--- src/rtl/muldiv_unit.sv ---
// Iterative RV32M multiply/divide unit: shift-add multiply, restoring divide,
// start/busy/done handshake with kill and an optional single-cycle multiply.
module muldiv_unit #(
    parameter int BITNESS  = 32,
    parameter bit FAST_MUL = 1'b0
) (
    input  logic               clk_i,
    input  logic               rst_i,
    input  logic               start_i,
    input  logic [2:0]         funct3_i,
    input  logic [BITNESS-1:0] op_a_i,
    input  logic [BITNESS-1:0] op_b_i,
    input  logic               kill_i,
    output logic               busy_o,
    output logic               done_o,
    output logic [BITNESS-1:0] result_o
);
    localparam int W  = BITNESS;
    localparam int CW = $clog2(W);
    localparam logic [W-1:0] MOST_NEG = {1'b1, {(W-1){1'b0}}};

    typedef enum logic [1:0] {IDLE, CALC, FIX, DONE} state_t;

    state_t          state;
    logic [CW-1:0]   count;
    logic [2:0]      funct3;
    logic [W-1:0]    hi;
    logic [W-1:0]    lo;
    logic [W-1:0]    mcand;
    logic            sign_a;
    logic            sign_b;

    logic            a_signed;
    logic            b_signed;
    logic            in_sign_a;
    logic            in_sign_b;
    logic [W-1:0]    in_mag_a;
    logic [W-1:0]    in_mag_b;
    logic            div_overflow;
    logic [2*W-1:0]  ext_a;
    logic [2*W-1:0]  ext_b;
    logic [2*W-1:0]  fast_product;
    logic            take_fast;
    logic [W-1:0]    fast_result;

    // Operand signedness is decided at accept; magnitudes are unsigned W-bit,
    // so the most-negative value maps to 1<<(W-1) without overflow.
    assign a_signed     = funct3_i[2] ? ~funct3_i[0] : (funct3_i[1:0] != 2'b11);
    assign b_signed     = funct3_i[2] ? ~funct3_i[0] : ~funct3_i[1];
    assign in_sign_a    = a_signed & op_a_i[W-1];
    assign in_sign_b    = b_signed & op_b_i[W-1];
    assign in_mag_a     = in_sign_a ? -op_a_i : op_a_i;
    assign in_mag_b     = in_sign_b ? -op_b_i : op_b_i;
    assign div_overflow = ~funct3_i[0] & (op_a_i == MOST_NEG) & (op_b_i == '1);
    assign ext_a        = {{W{in_sign_a}}, op_a_i};
    assign ext_b        = {{W{in_sign_b}}, op_b_i};
    assign fast_product = ext_a * ext_b;

    always_comb begin
        take_fast   = 1'b0;
        fast_result = '0;
        if (funct3_i[2]) begin
            if (op_b_i == '0) begin
                take_fast   = 1'b1;
                fast_result = funct3_i[1] ? op_a_i : '1;
            end else if (div_overflow) begin
                take_fast   = 1'b1;
                fast_result = funct3_i[1] ? '0 : op_a_i;
            end
        end else if (FAST_MUL) begin
            take_fast   = 1'b1;
            fast_result = (funct3_i[1:0] == 2'b00) ? fast_product[W-1:0]
                                                   : fast_product[2*W-1:W];
        end
    end

    logic [W:0]      mul_sum;
    logic [W:0]      div_shift;
    logic [W:0]      div_diff;
    logic            div_ge;

    // Multiply: hi accumulates, lo holds the multiplier shifting out LSB first.
    // Divide: lo holds the dividend shifting out MSB first, quotient shifts in.
    assign mul_sum   = {1'b0, hi} + (lo[0] ? {1'b0, mcand} : '0);
    assign div_shift = {hi, lo[W-1]};
    assign div_diff  = div_shift - {1'b0, mcand};
    assign div_ge    = ~div_diff[W];

    logic [2*W-1:0]  product;
    logic [2*W-1:0]  product_signed;
    logic [W-1:0]    quot;
    logic [W-1:0]    remd;
    logic [W-1:0]    fix_result;

    assign product        = {hi, lo};
    assign product_signed = (sign_a ^ sign_b) ? -product : product;
    assign quot           = (sign_a ^ sign_b) ? -lo : lo;
    assign remd           = sign_a ? -hi : hi;

    always_comb begin
        fix_result = '0;
        case (funct3)
            3'b000:                 fix_result = product_signed[W-1:0];
            3'b001, 3'b010, 3'b011: fix_result = product_signed[2*W-1:W];
            3'b100, 3'b101:         fix_result = quot;
            default:                fix_result = remd;
        endcase
    end

    always_ff @(posedge clk_i) begin
        if (rst_i) begin
            state    <= IDLE;
            busy_o   <= 1'b0;
            done_o   <= 1'b0;
            result_o <= '0;
            count    <= '0;
            funct3   <= '0;
            hi       <= '0;
            lo       <= '0;
            mcand    <= '0;
            sign_a   <= 1'b0;
            sign_b   <= 1'b0;
        end else begin
            case (state)
                IDLE, DONE: begin
                    if (start_i && !kill_i) begin
                        funct3 <= funct3_i;
                        sign_a <= in_sign_a;
                        sign_b <= in_sign_b;
                        count  <= CW'(W - 1);
                        hi     <= '0;
                        lo     <= funct3_i[2] ? in_mag_a : in_mag_b;
                        mcand  <= funct3_i[2] ? in_mag_b : in_mag_a;
                        if (take_fast) begin
                            state    <= DONE;
                            busy_o   <= 1'b0;
                            done_o   <= 1'b1;
                            result_o <= fast_result;
                        end else begin
                            state    <= CALC;
                            busy_o   <= 1'b1;
                            done_o   <= 1'b0;
                        end
                    end else begin
                        state  <= IDLE;
                        busy_o <= 1'b0;
                        done_o <= 1'b0;
                    end
                end
                CALC: begin
                    if (kill_i) begin
                        state  <= IDLE;
                        busy_o <= 1'b0;
                    end else begin
                        if (funct3[2]) begin
                            hi <= div_ge ? div_diff[W-1:0] : div_shift[W-1:0];
                            lo <= {lo[W-2:0], div_ge};
                        end else begin
                            hi <= mul_sum[W:1];
                            lo <= {mul_sum[0], lo[W-1:1]};
                        end
                        count <= count - CW'(1);
                        if (count == '0) begin
                            state <= FIX;
                        end
                    end
                end
                FIX: begin
                    if (kill_i) begin
                        state  <= IDLE;
                        busy_o <= 1'b0;
                    end else begin
                        state    <= DONE;
                        busy_o   <= 1'b0;
                        done_o   <= 1'b1;
                        result_o <= fix_result;
                    end
                end
            endcase
        end
    end
endmodule

--- config.mk ---
export PLATFORM = asap7
export DESIGN_NAME = muldiv_unit
export DESIGN_NICKNAME = d
export VERILOG_FILES = /design/src/rtl/muldiv_unit.sv
export SDC_FILE = /design/constraint.sdc
export NUM_CORES = 1
export LEC_CHECK = 0
export BUFFER_PORTS_ARGS = -buffer_cell BUFx2_ASAP7_75t_R
export CAP_MARGIN = 30
export CORE_ASPECT_RATIO = 1.4
export CORE_MARGIN = 2
export CORE_UTILIZATION = 60
export CORNER = TC
export CTS_CLUSTER_DIAMETER = 25
export DETAILED_ROUTE_END_ITERATION = 16
export PLACE_DENSITY = 0.8
export SETUP_SLACK_MARGIN = 10.0
export SKIP_LAST_GASP = 1
export SLEW_MARGIN = 20
export SYNTH_ARGS = -nofsm -noshare
export SYNTH_HDL_FRONTEND = slang
export SYNTH_SLANG_ARGS = --single-unit
--- constraint.sdc ---
# times in ps, capacitances in fF
create_clock -name clk_i -period 650 [get_ports clk_i]
set_input_delay 97.5 -clock clk_i [delete_from_list [all_inputs] [get_ports clk_i]]
set_output_delay 97.5 -clock clk_i [all_outputs]
set_load 3 [all_outputs]
Word-level counts from Yosys, hierarchy flattened
Index checks and enable logic that the tools add are counted.

cells by class
  shifts and indexed selects = 0
  bitwise logic cells = 8
  div/mod/pow operators = 0
  add/subtract/negate cells = 8
  multiplexer cells = 49
  reductions and logical operators = 15
  $mul = 0
  equality and inequality tests = 17
  order comparisons = 0

operators by type and width
  kind                    number
  $mux W32                22
  $pmux W32 S2            3
  $neg A32 Y32            4
  $pmux W32 S3            1
  $eq A32 B32 Y1 const B  2
  $mux W64                1
  $neg A64 Y64            1
  $add A32 B32 Y33        1
  $sub A33 B32 Y33        1
  $logic_not A32 Y1       1
  $ne A2 B2 Y1 const B    6
  $mux W1                 11
  $mux W2                 5
  $mux W5                 2
  $pmux W5 S2             1
  $eq A3 B2 Y1 const B    2
  $eq A3 B3 Y1 const B    2
  $pmux W2 S3             1
  $logic_not A5 Y1        1
  $sub A5 B1 Y5 const B   1
  $and A1 B1 Y1           4
  $eq A2 B2 Y1 const B    2
  $reduce_and A2 Y1       2
  $reduce_and A4 Y1       1
  15 further kinds        19

storage, ports and cells
  memory bits (writable) = 0
  input port bits = 71
  latch bits = 0
  register bits = 142
  ROM bits = 0
  memories = 0

Logic depth before layout (Yosys ltp)
Gate-level depths: netlist (run 1).

  word-level depth = 9
  mapped depth = 18
  gate-level depth less buffers = 12

Worst setup path before layout (run 1)
Ideal clock, no wire load.

  path kind = register to register
  start point = register lo[0]
  end point = register hi[25]
  period minus slack after synthesis = 608.3 ps
  path slack = 41.7 ps
  arrival = 586.9 ps
  stages on the path, launching flop included = 19
  buffers on the path = 6
  cell sequence = DFFHQNx1 > BUFx2 > BUFx2 > BUFx2 > BUFx2 > BUFx2 > BUFx2 > OR2x2 > FAx1 > INVx1 > AO21x1 > OA33x2 > AND3x1 > OA211x2 > OR2x2 > OA211x2 > AO21x1 > OR3x1 > OAI22x1

between the ends
  word-level cells in the longest chain between the ends = 5

RTL lines
  item                      RTL line  source
  start: declaration        28        logic [W-1:0] lo;
  start signal: assignment  132       lo <= funct3_i[2] ? in_mag_a : in_mag_b;
  start signal: assignment  157       lo <= {lo[W-2:0], div_ge};
  start signal: assignment  160       lo <= {mul_sum[0], lo[W-1:1]};
  $mux W32                  84        assign mul_sum = {1'b0, hi} + (lo[0] ? {1'b0, mcand} : '0);
  $add A32 B32 Y33          84
  $mux W32                  155       if (funct3[2]) begin
  $mux W32                  151       if (kill_i) begin
  $pmux W32 S2              124       case (state)
  end signal: assignment    156       hi <= div_ge ? div_diff[W-1:0] : div_shift[W-1:0];
  end signal: assignment    159       hi <= mul_sum[W:1];
  end: declaration          27        logic [W-1:0] hi;

Every way passes these cells. The select of a mux whose other input is x is not followed.
A chain may end at the register's enable or synchronous reset.

Worst setup path after layout (run 1)
  start point = register lo[0]
  end point = register hi[29]

The elaborated chain is that of the path after synthesis.

==> results.cfg, run 1 <==
[pwr]
p_total_mw = 1.15
seq_power_share_pct = 27.0
p_sw_share_pct = 36.3
peakVddDrop_mv = 2.71
p_int_mw = 0.731
p_leak_nw = 285
power_frac_clock_pct = 33.1
power_frac_comb_pct = 39.8
p_sw_mw = 0.417
p_per_area_mw_per_mm2 = 4030

[timing]
setup_viol = 0
drv_slew = 0
min_period_ps = 574
slew_headroom_pct = 25.8
skew_ps = 8.46
rsz0062_at_grt = no
worst_pin_slew_ps = 237
fin_hold_ws_ps = 55.3
hold_viol_final = 0
setup_ws_ps = 75.7
fmax_mhz = 1740
timing.final.crit_share_pct = 88.4
fin_setup_tns_ps = 0

[cells_and_area]
nets = 2403
n_antenna_cell = 0
fillCellCount = 2361
layout.cells.non_filler = 2529
drive_gt1_share_pct = 45.1
syn_to_final_growth_pct = 3.96

[drt]
dr.pass1.iters = 4
drcViolationCount = 0
drtIter0Drc = 720
viasPerCell = 9.33
via_count = 23589
drt-wirelength-per-cell_um = 3.21
drt_wl_total_um = 8110
ant_nets = 0

[logic_synthesis]
synth-simple-area-share_pct = 26.2
synthXorXnorAreaFrac_pct = 15.4
syn_nets = 2453
ys_types = 47
synth-compound-area-share_pct = 33.9
synth_cells = 2380
synth_top_flop_cell = DFFHQNx1
synth-seq-cells = 142
ys_seq_area_share_pct = 15.1
synth_warnings = 1
syn-cell-area_um2 = 274
syn_area_per_cell_um2 = 0.115
synth_comb_area_leader = compound AO/OA/AOI/OAI gates
synthArstFlopShare_pct = 0
synth_adder_area_share_pct = 1.39

[floorplan]
io_pins = 105
coreArea_um2 = 452
die-area_um2 = 647
die_w_um = 22.1
rows = 93
fp.dieH_um = 29.3
start_util_pct = 60.8

[setup_path]
cp.required_ps = 713
cp_num_buf_inv = 2
endpoint_kind = flop
reg2reg_from = lo[0]$_SDFFE_PP0P_
worstSetupStartpointType = flop
r2r_setup_slack_ps = 76
crit_fanout = 63
cp_common_cell = XNOR2x2
critical_path.slowest_cell = DFFHQNx3
critPathLaunch = lo[0]$_SDFFE_PP0P_
critPathKind = flop to flop
cpLargestDelayFamily = compound AO/OA/AOI/OAI gates
max_stage_delay_ps = 83
cp_data_arrival_time_ps = 637
path_cells = BUFx6f, BUFx3, NOR2x1, XNOR2x2, AO32x1, AO21x1, AOI21x1, OA22x2, OA21x2, XNOR2x2, OA211x2, OAI21x1

[placement]
numPortBuffers = 104
dpl.hpwl_um = 6330
placedCellCount = 2495
globalplace.congestion = 0.678
place_ws_ps = 75.2

[min_path]
hp-start = funct3_i[0]
hp-class = input port to flop

[grt]
grt_max_degree = 75
overflow = 0
grtUsageTotal_pct = 14.5
grt_first_pass_wirelength_um = 11800
grt_pass1_vias = 20546

[clock_tree]
cts_tree = done
cts.sinks = 142
cts.path.max_buffers = 2
numCtsBuffers = 17
postCtsSetupBuffers = 0
cts_root_buf = BUFx8
htreeDepth = 4
clk_pin_slew_ps = 15
hold_buffers = 0
worstSkewPairLatency_ps = 83
postCtsResizedCells = 0

[status]
outcome = finished, final reports clean

[job]
maxCapViolations = 0
sequential cells by signal, indices dropped and copies added, names as in the netlist:
register and cells:
count 5, result_o 32, sign_a 1, mcand 32, state 2, sign_b 1, hi 32, done_o 1
busy_o 1, lo 32, funct3 3
logic make-up (layout without fill, tap and decap cells):
family / Yosys count / after routing
and+or+nand+nor: 798 / 798
AOI/OAI and AO/OA: 793 / 793
buffers and inverters: 356 / 319
xor gates and xnor gates: 263 / 263
DFF: 142 / 142
adders and majority gates: 28 / 28
cells in the mapped netlist, types with 2 or more instances:
cell,count,share of area (%)
AND2x2,171,5.5
AND3x1,94,3.0
AND4x1,43,1.6
AND5x1,19,0.81
AO211x2,5,0.43
AO21x1,185,5.9
AO221x1,31,1.6
AO222x2,16,1.0
AO22x1,19,0.91
AO31x2,11,0.94
AO32x1,65,2.8
AO33x2,4,0.21
AOI211x1,31,2.0
AOI21x1,30,1.3
AOI221x1,3,0.22
AOI22x1,3,0.16
BUFx2,206,5.5
BUFx3,8,0.26
DFFHQNx1,142,15
FAx1,2,0.15
INVx1,140,2.2
MAJx2,26,1.2
NAND2x1,170,5.4
NAND3x1,2,0.12
NOR2x1,87,2.8
NOR3x1,3,0.18
OA211x2,164,7.0
OA21x2,133,4.9
OA222x2,4,0.26
OA22x2,4,0.21
OA31x2,5,0.40
OA33x2,2,0.11
OAI21x1,59,2.5
OAI22x1,17,0.90
OR2x2,60,1.9
OR3x1,126,4.0
OR4x1,15,0.56
OR5x1,5,0.21
XNOR2x2,208,12
XOR2x2,55,3.2
metal layers:
layer	track usage [%]	share of wire (%)	wire length, µm
M4	3.74	12	976
M7	0	0	0
M2	27.2	28	2300
M5	6.98	7.4	599
M3	32.0	52	4230
M6	0.00952	0.037	3
power groups by stage:
stage | sequential (mW) | combinational [mW] | clock (mW)
floorplan | 0.298 | 0.397 | 0
global placement | 0.317 | 0.441 | 0
detailed placement | 0.317 | 0.445 | 0
CTS | 0.310 | 0.448 | 0.378
global route | 0.311 | 0.468 | 0.386
finish | 0.310 | 0.457 | 0.380
placed cells by master, fill, tap and decap left out, types with 103 or more instances in the layout:
cell type / count
OR3x1: 126
INVx1: 138
AO21x1: 185
OA21x2: 133
NAND2x1: 170
DFFHQNx1: 140
OA211x2: 164
XNOR2x2: 208
BUFx2: 103
AND2x2: 171
final timing paths:
check / end / depth (start not counted)
setup reg to reg: hi[29]$_SDFFE_PP0P_ / 12
hold reg to reg: result_o[27]$_SDFFE_PP0P_ / 1
setup / recovery: hi[29]$_SDFFE_PP0P_ / 12
hold / removal: funct3[0]$_SDFFE_PP0P_ / 2
per-stage QoR:
stage / instance area (µm²) / utilization, %
6_report: 285 / 63.2
5_1_grt: 285 / 63.2
4_1_cts: 285 / 63.0
3_5_place_dp: 275 / 61.0
3_3_place_gp: 275 / 60.9
2_1_floorplan: 274 / -
final cells by class:
class	count	area [µm²]	share of cell area, %
clock buffer	20	6.39	2.24
clock inverter	12	2.74	0.961
inverter	141	6.21	2.18
multi-input combinational	1882	211	74.0
sequential	142	41.5	14.5
tap	186	5.42	1.90
timing repair buffer	146	12.1	4.24
Note: power is estimated with default switching activity, not from simulation.
==> inputs of run 2 (changes only) <==
clock period = 680 ps   (was 650 ps; I/O delays follow)
==> run 2 against run 1 <==
Effect of this change: global-route usage shrank 0.23 points; register-to-register slack better by 49 ps; combinational power decreased by 5.0%; power shrank 6.6%; routed wire length decreased by 2.1%; non-clock buffer count increased by 8; worst setup slack improved by 49 ps; critical endpoint is now hi[30]$_SDFFE_PP0P_; highest routed layer is now M7.
==> results.cfg, run 2 (same netlist as run 1, synthesis figures left out) <==
[job]
maxCapViolations = 0

[setup_path]
rr_endpoint = hi[30]$_SDFFE_PP0P_
cp.required_ps = 748
reg2reg_depth = 11
cp_common_cell = AO21x1
endpoint_kind = flop
critPathKind = flop to flop
reg2reg_from = lo[0]$_SDFFE_PP0P_
r2r_setup_slack_ps = 124
cp_data_arrival_time_ps = 624
worstSetupStartpointType = flop
critPathLaunch = lo[0]$_SDFFE_PP0P_
critical_path.slowest_cell = DFFHQNx3
path_cells = BUFx10, NOR2x1, XNOR2x2, AO32x1, AND2x2, AO221x1, AO21x1, AO21x1, AO21x1, XNOR2x2, AO211x2
max_stage_delay_ps = 100
crit_fanout = 72
endpoint = hi[30]$_SDFFE_PP0P_

[floorplan]
die_w_um = 22.1
rows = 93
fp.dieH_um = 29.3
die-area_um2 = 647
coreArea_um2 = 452
start_util_pct = 60.8
io_pins = 105

[timing]
drv_slew = 0
slew_headroom_pct = 32.7
timing.final.crit_share_pct = 81.7
setup_viol = 0
worst_pin_slew_ps = 215
rsz0062_at_grt = no
skew_ps = 9.53
hold_viol_final = 0
fin_setup_tns_ps = 0
fmax_mhz = 1800
min_period_ps = 556

[pwr]
p_int_mw = 0.681
peakVddDrop_mv = 2.62
seq_power_share_pct = 27.7
p_total_mw = 1.07
p_leak_nw = 285
p_per_area_mw_per_mm2 = 3760
power_frac_clock_pct = 31.9
power_frac_comb_pct = 40.5
p_sw_mw = 0.391
p_sw_share_pct = 36.5

[drt]
wl_m2_um = 2260
top_layer_used = M7
dr.pass1.iters = 6
viasPerCell = 9.31
drt-wirelength-per-cell_um = 3.13
via_count = 23611
drcViolationCount = 0
wl_m3_um = 4120
m4_length_um = 941
drt_wl_total_um = 7940
drtIter0Drc = 731
ant_nets = 0

[cells_and_area]
nets = 2411
multi_input_area_um2 = 211
n_antenna_cell = 0
most-common-layout-cells = 208 x XNOR2x2, 185 x AO21x1, 171 x AND2x2, 170 x NAND2x1, 164 x OA211x2
seq_area_um2 = 41.5
syn_to_final_growth_pct = 3.86
drive_gt1_share_pct = 45.3
final_common_cell = XNOR2x2
fillCellCount = 2304

[clock_tree]
cts.path.max_buffers = 2
hold_buffers = 0
cts.sinks = 142
numCtsBuffers = 17
htreeDepth = 4
clk_pin_slew_ps = 15
cts_root_buf = BUFx8
postCtsResizedCells = 0
worstSkewPairLatency_ps = 85
postCtsSetupBuffers = 0
cts_tree = done

[grt]
grt_first_pass_wirelength_um = 11600
grt_pass1_vias = 20690
grtUsageTotal_pct = 14.2
overflow = 0
grt_max_degree = 78

[min_path]
hp-class = input port to flop

[placement]
globalplace.congestion = 0.678
numPortBuffers = 104
dpl.hpwl_um = 6240

[status]
outcome = finished, final reports clean
## run 2: changes by cell type in the layout (fill, tap and decap cells not counted), sizes merged
| cell | previous run | this run |
|---|---|---|
| INV | 147 | 149 |
| BUF | 166 | 173 |
| CKINVDC | 6 | 5 |
## run 2: how the worst min path moves through the flow
stage,from,to,cells past startpoint
3_3_place_gp,result_o[27]$_SDFFE_PP0P_,result_o[27]$_SDFFE_PP0P_,1
4_1_cts,funct3_i[1],funct3[1]$_SDFFE_PP0P_,2
3_5_place_dp,result_o[27]$_SDFFE_PP0P_,result_o[27]$_SDFFE_PP0P_,1
5_1_grt,funct3_i[1],funct3[1]$_SDFFE_PP0P_,2
6_report,funct3_i[1],funct3[1]$_SDFFE_PP0P_,2
2_1_floorplan,result_o[27]$_SDFFE_PP0P_,result_o[27]$_SDFFE_PP0P_,1
## run 2: worst max-delay path: cells and delay by family (launching register included)
kind	cells	cell delay, ps
and+or+nand+nor	2	63
DFF	1	100
xor gates and xnor gates	2	74
buffers and inverters	1	49
AOI/OAI and AO/OA	6	194
## run 2: power groups by stage
stage,combinational (mW),clock (mW),sequential (mW)
floorplan,0.379,0,0.285
global placement,0.420,0,0.303
detailed placement,0.425,0,0.303
CTS,0.427,0.341,0.296
global route,0.445,0.349,0.297
finish,0.434,0.342,0.297
## run 2: cell type report
cell class	count	share of cell area (%)
inverter	141	2.18
tap	186	1.90
multi-input combinational	1882	74.0
clock buffer	19	2.06
sequential	142	14.5
clock inverter	13	0.926
timing repair buffer	154	4.36
## run 2: metrics by stage
step / std cells / area, µm² / hold slack, ps / utilization (%) / worst slack, ps
6_report: 2537 / 285 / 56.6 / 63.1 / 124
5_1_grt: 2537 / 285 / 55.6 / 63.1 / 123
4_1_cts: 2536 / 285 / 54.6 / 63.1 / 136
3_5_place_dp: 2504 / 276 / 59.5 / 61.2 / 101
3_3_place_gp: 2501 / 276 / 61.9 / 61.1 / 109
2_1_floorplan: 2380 / 274 / 56.4 / - / 71.7
## run 2: per-layer routing
metal,vias up,global-route usage (%)
M7,-,0.249
M6,2,0.105
M5,8,6.97
M4,283,3.54
M3,2019,31.2
M2,12819,26.9
M1,8480,-
==> inputs of run 3 (changes only) <==
CORE_UTILIZATION = 57   (was 60)
clock period = 480 ps   (was 680 ps; I/O delays follow)
==> run 3 against run 2 <==
Effect of this change: count of clock-buffer cells in the layout increased by 1; sequential cell count stayed put; final area increased by 5.0%; via count grew 3.7%; register-to-register slack worse by 110 ps; sequential share of layout area decreased by 0.69 points; fmax increased by 18%; clock power rose by 49%; non-clock buffer count rose by 152; die area up 4.4%; power increased by 47%; clock skew fell by 2.0 ps; critical path type unchanged; largest cell class unchanged; largest power group unchanged.
==> results.cfg, run 3 (same netlist as run 1, synthesis figures left out) <==
[grt]
grt_first_pass_wirelength_um = 12100
grt_pass1_vias = 21687
overflow = 0
grt_max_degree = 96
grtUsageTotal_pct = 14.2

[clock_tree]
cts_tree = done
hold_buffers = 0
cts.path.max_buffers = 2
htreeDepth = 4
cts.sinks = 142
cts_root_buf = BUFx8
worstSkewPairLatency_ps = 83
numCtsBuffers = 17
clk_pin_slew_ps = 15

[setup_path]
rr_endpoint = hi[28]$_SDFFE_PP0P_
cp_data_arrival_time_ps = 529
worstSetupStartpointType = flop
endpoint_kind = flop
cpLargestDelayFamily = simple AND/OR/NAND/NOR gates
path_cells = BUFx6f, BUFx6f, OR3x1, AND4x1, AO21x1, OA211x2, OR3x1, OR3x1, AO21x1, AND4x1, OR4x1, AOI21x1
reg2reg_depth = 12
r2r_setup_slack_ps = 11
cp_common_cell = OR3x1
critical_path.slowest_cell = DFFHQNx3
crit_fanout = 16
max_stage_delay_ps = 76
path_depth = 12
critPathKind = flop to flop
reg2reg_from = lo[0]$_SDFFE_PP0P_
cp.required_ps = 540
cp_num_buf_inv = 2

[min_path]
min_to = funct3[0]$_SDFFE_PP0P_
hp-start = funct3_i[0]
min_path_cells = 2
hp-class = input port to flop

[drt]
drt_wl_total_um = 8230
drt-wirelength-per-cell_um = 3.06
drcViolationCount = 0
dr.pass1.iters = 4
drtIter0Drc = 674
ant_nets = 0
via_count = 24496
viasPerCell = 9.10

[timing]
hold_viol_final = 0
worst_pin_slew_ps = 256
timing.final.crit_share_pct = 97.7
slew_headroom_pct = 20.0
drv_slew = 0
setup_viol = 0
rsz0062_at_grt = yes
fin_hold_ws_ps = 28.0
skew_ps = 7.55
setup_ws_ps = 10.9
min_period_ps = 469
fmax_mhz = 2130

[cells_and_area]
fillCellCount = 2350
final_util_pct = 63.2
nets = 2563
most-common-layout-cells = 208 x XNOR2x2, 184 x AO21x1, 184 x BUFx3, 171 x AND2x2, 170 x NAND2x1
final_common_cell = XNOR2x2
n_antenna_cell = 0
syn_to_final_growth_pct = 9.11
drive_gt1_share_pct = 48.8

[floorplan]
die_w_um = 22.5
coreArea_um2 = 474
io_pins = 105
die-area_um2 = 675
rows = 95
fp.dieH_um = 30.0
start_util_pct = 57.9

[pwr]
p_leak_nw = 315
peakVddDrop_mv = 3.46
p_per_area_mw_per_mm2 = 5270

[placement]
dpl.hpwl_um = 6620
globalplace.congestion = 0.676
numPortBuffers = 104
place_ws_ps = -10.2

[status]
outcome = finished, final reports clean

[job]
maxCapViolations = 0
==> run 3: cell count changes in the layout (fill, tap and decap cells not counted), sizes merged <==
cell | before | now
CKINVDC | 5 | 3
INV | 149 | 150
BUF | 173 | 326
==> run 3: metal layers <==
layer | global-route usage, % | vias up | routed length [µm]
M5 | 6.01 | 12 | 553
M4 | 3.66 | 343 | 1020
M7 | 0.529 | - | 35
M6 | 0.217 | 8 | 14
M2 | 26.5 | 13139 | 2310
M1 | - | 8784 | -
M3 | 31.7 | 2210 | 4300
==> run 3: worst max-delay path by stage <==
stage / from / to / slack (ps)
final: lo[0]$_SDFFE_PP0P_ / hi[28]$_SDFFE_PP0P_ / 11
after global routing: mcand[0]$_SDFFE_PP0P_ / hi[25]$_SDFFE_PP0P_ / 2
after CTS: mcand[0]$_SDFFE_PP0P_ / hi[16]$_SDFFE_PP0P_ / 11
after detailed placement: op_b_i[4] / result_o[23]$_SDFFE_PP0P_ / -10
after global placement: op_b_i[4] / result_o[26]$_SDFFE_PP0P_ / -6
after floorplan: lo[0]$_SDFFE_PP0P_ / hi[25]$_SDFFE_PP0P_ / -38
==> run 3: layout make-up <==
cell class                      count  area [µm²]  share of cell area, %
Clock buffer                       20        6.39                   2.13
Inverter                          141        6.23                   2.08
Clock inverter                     12        2.17                  0.726
Timing Repair Buffer              306        26.3                   8.79
Tap cell                          190        5.54                   1.85
Sequential cell                   142        41.5                   13.9
Multi-Input combinational cell   1882         211                   70.6
==> run 3: worst register-to-register path, stage delays in order, from the launching register on <==
cell and delay [ps]:
DFFHQNx3 76, BUFx6f 29, BUFx6f 41, OR3x1 41, AND4x1 30, AO21x1 30, OA211x2 34, OR3x1 35
OR3x1 31, AO21x1 23, AND4x1 21, OR4x1 43, AOI21x1 14
==> run 3: timing repair <==
| item | CTS | global route |
|---|---|---|
| resized for setup | 3 | 5 |
| setup buffers | 1 | 5 |
| setup endpoints to repair | 3 | 17 |
| pin swaps | 1 | 3 |
==> run 3: through the flow <==
stage	cells	power, mW	instance area (µm²)	setup TNS [ps]
after floorplan	2380	0.945	275	-204
after global placement	2654	1.06	290	-56.7
after detailed placement	2655	1.06	290	-114
after CTS	2688	1.56	299	0
after global routing	2693	1.60	299	0
final	2693	1.58	299	0
==> run 3: power breakdown <==
group | switching, mW | total, mW | internal, mW
registers | 0.0220 | 0.402 | 0.380
logic | 0.338 | 0.666 | 0.327
clock network | 0.204 | 0.510 | 0.306
total | 0.564 | 1.58 | 1.01
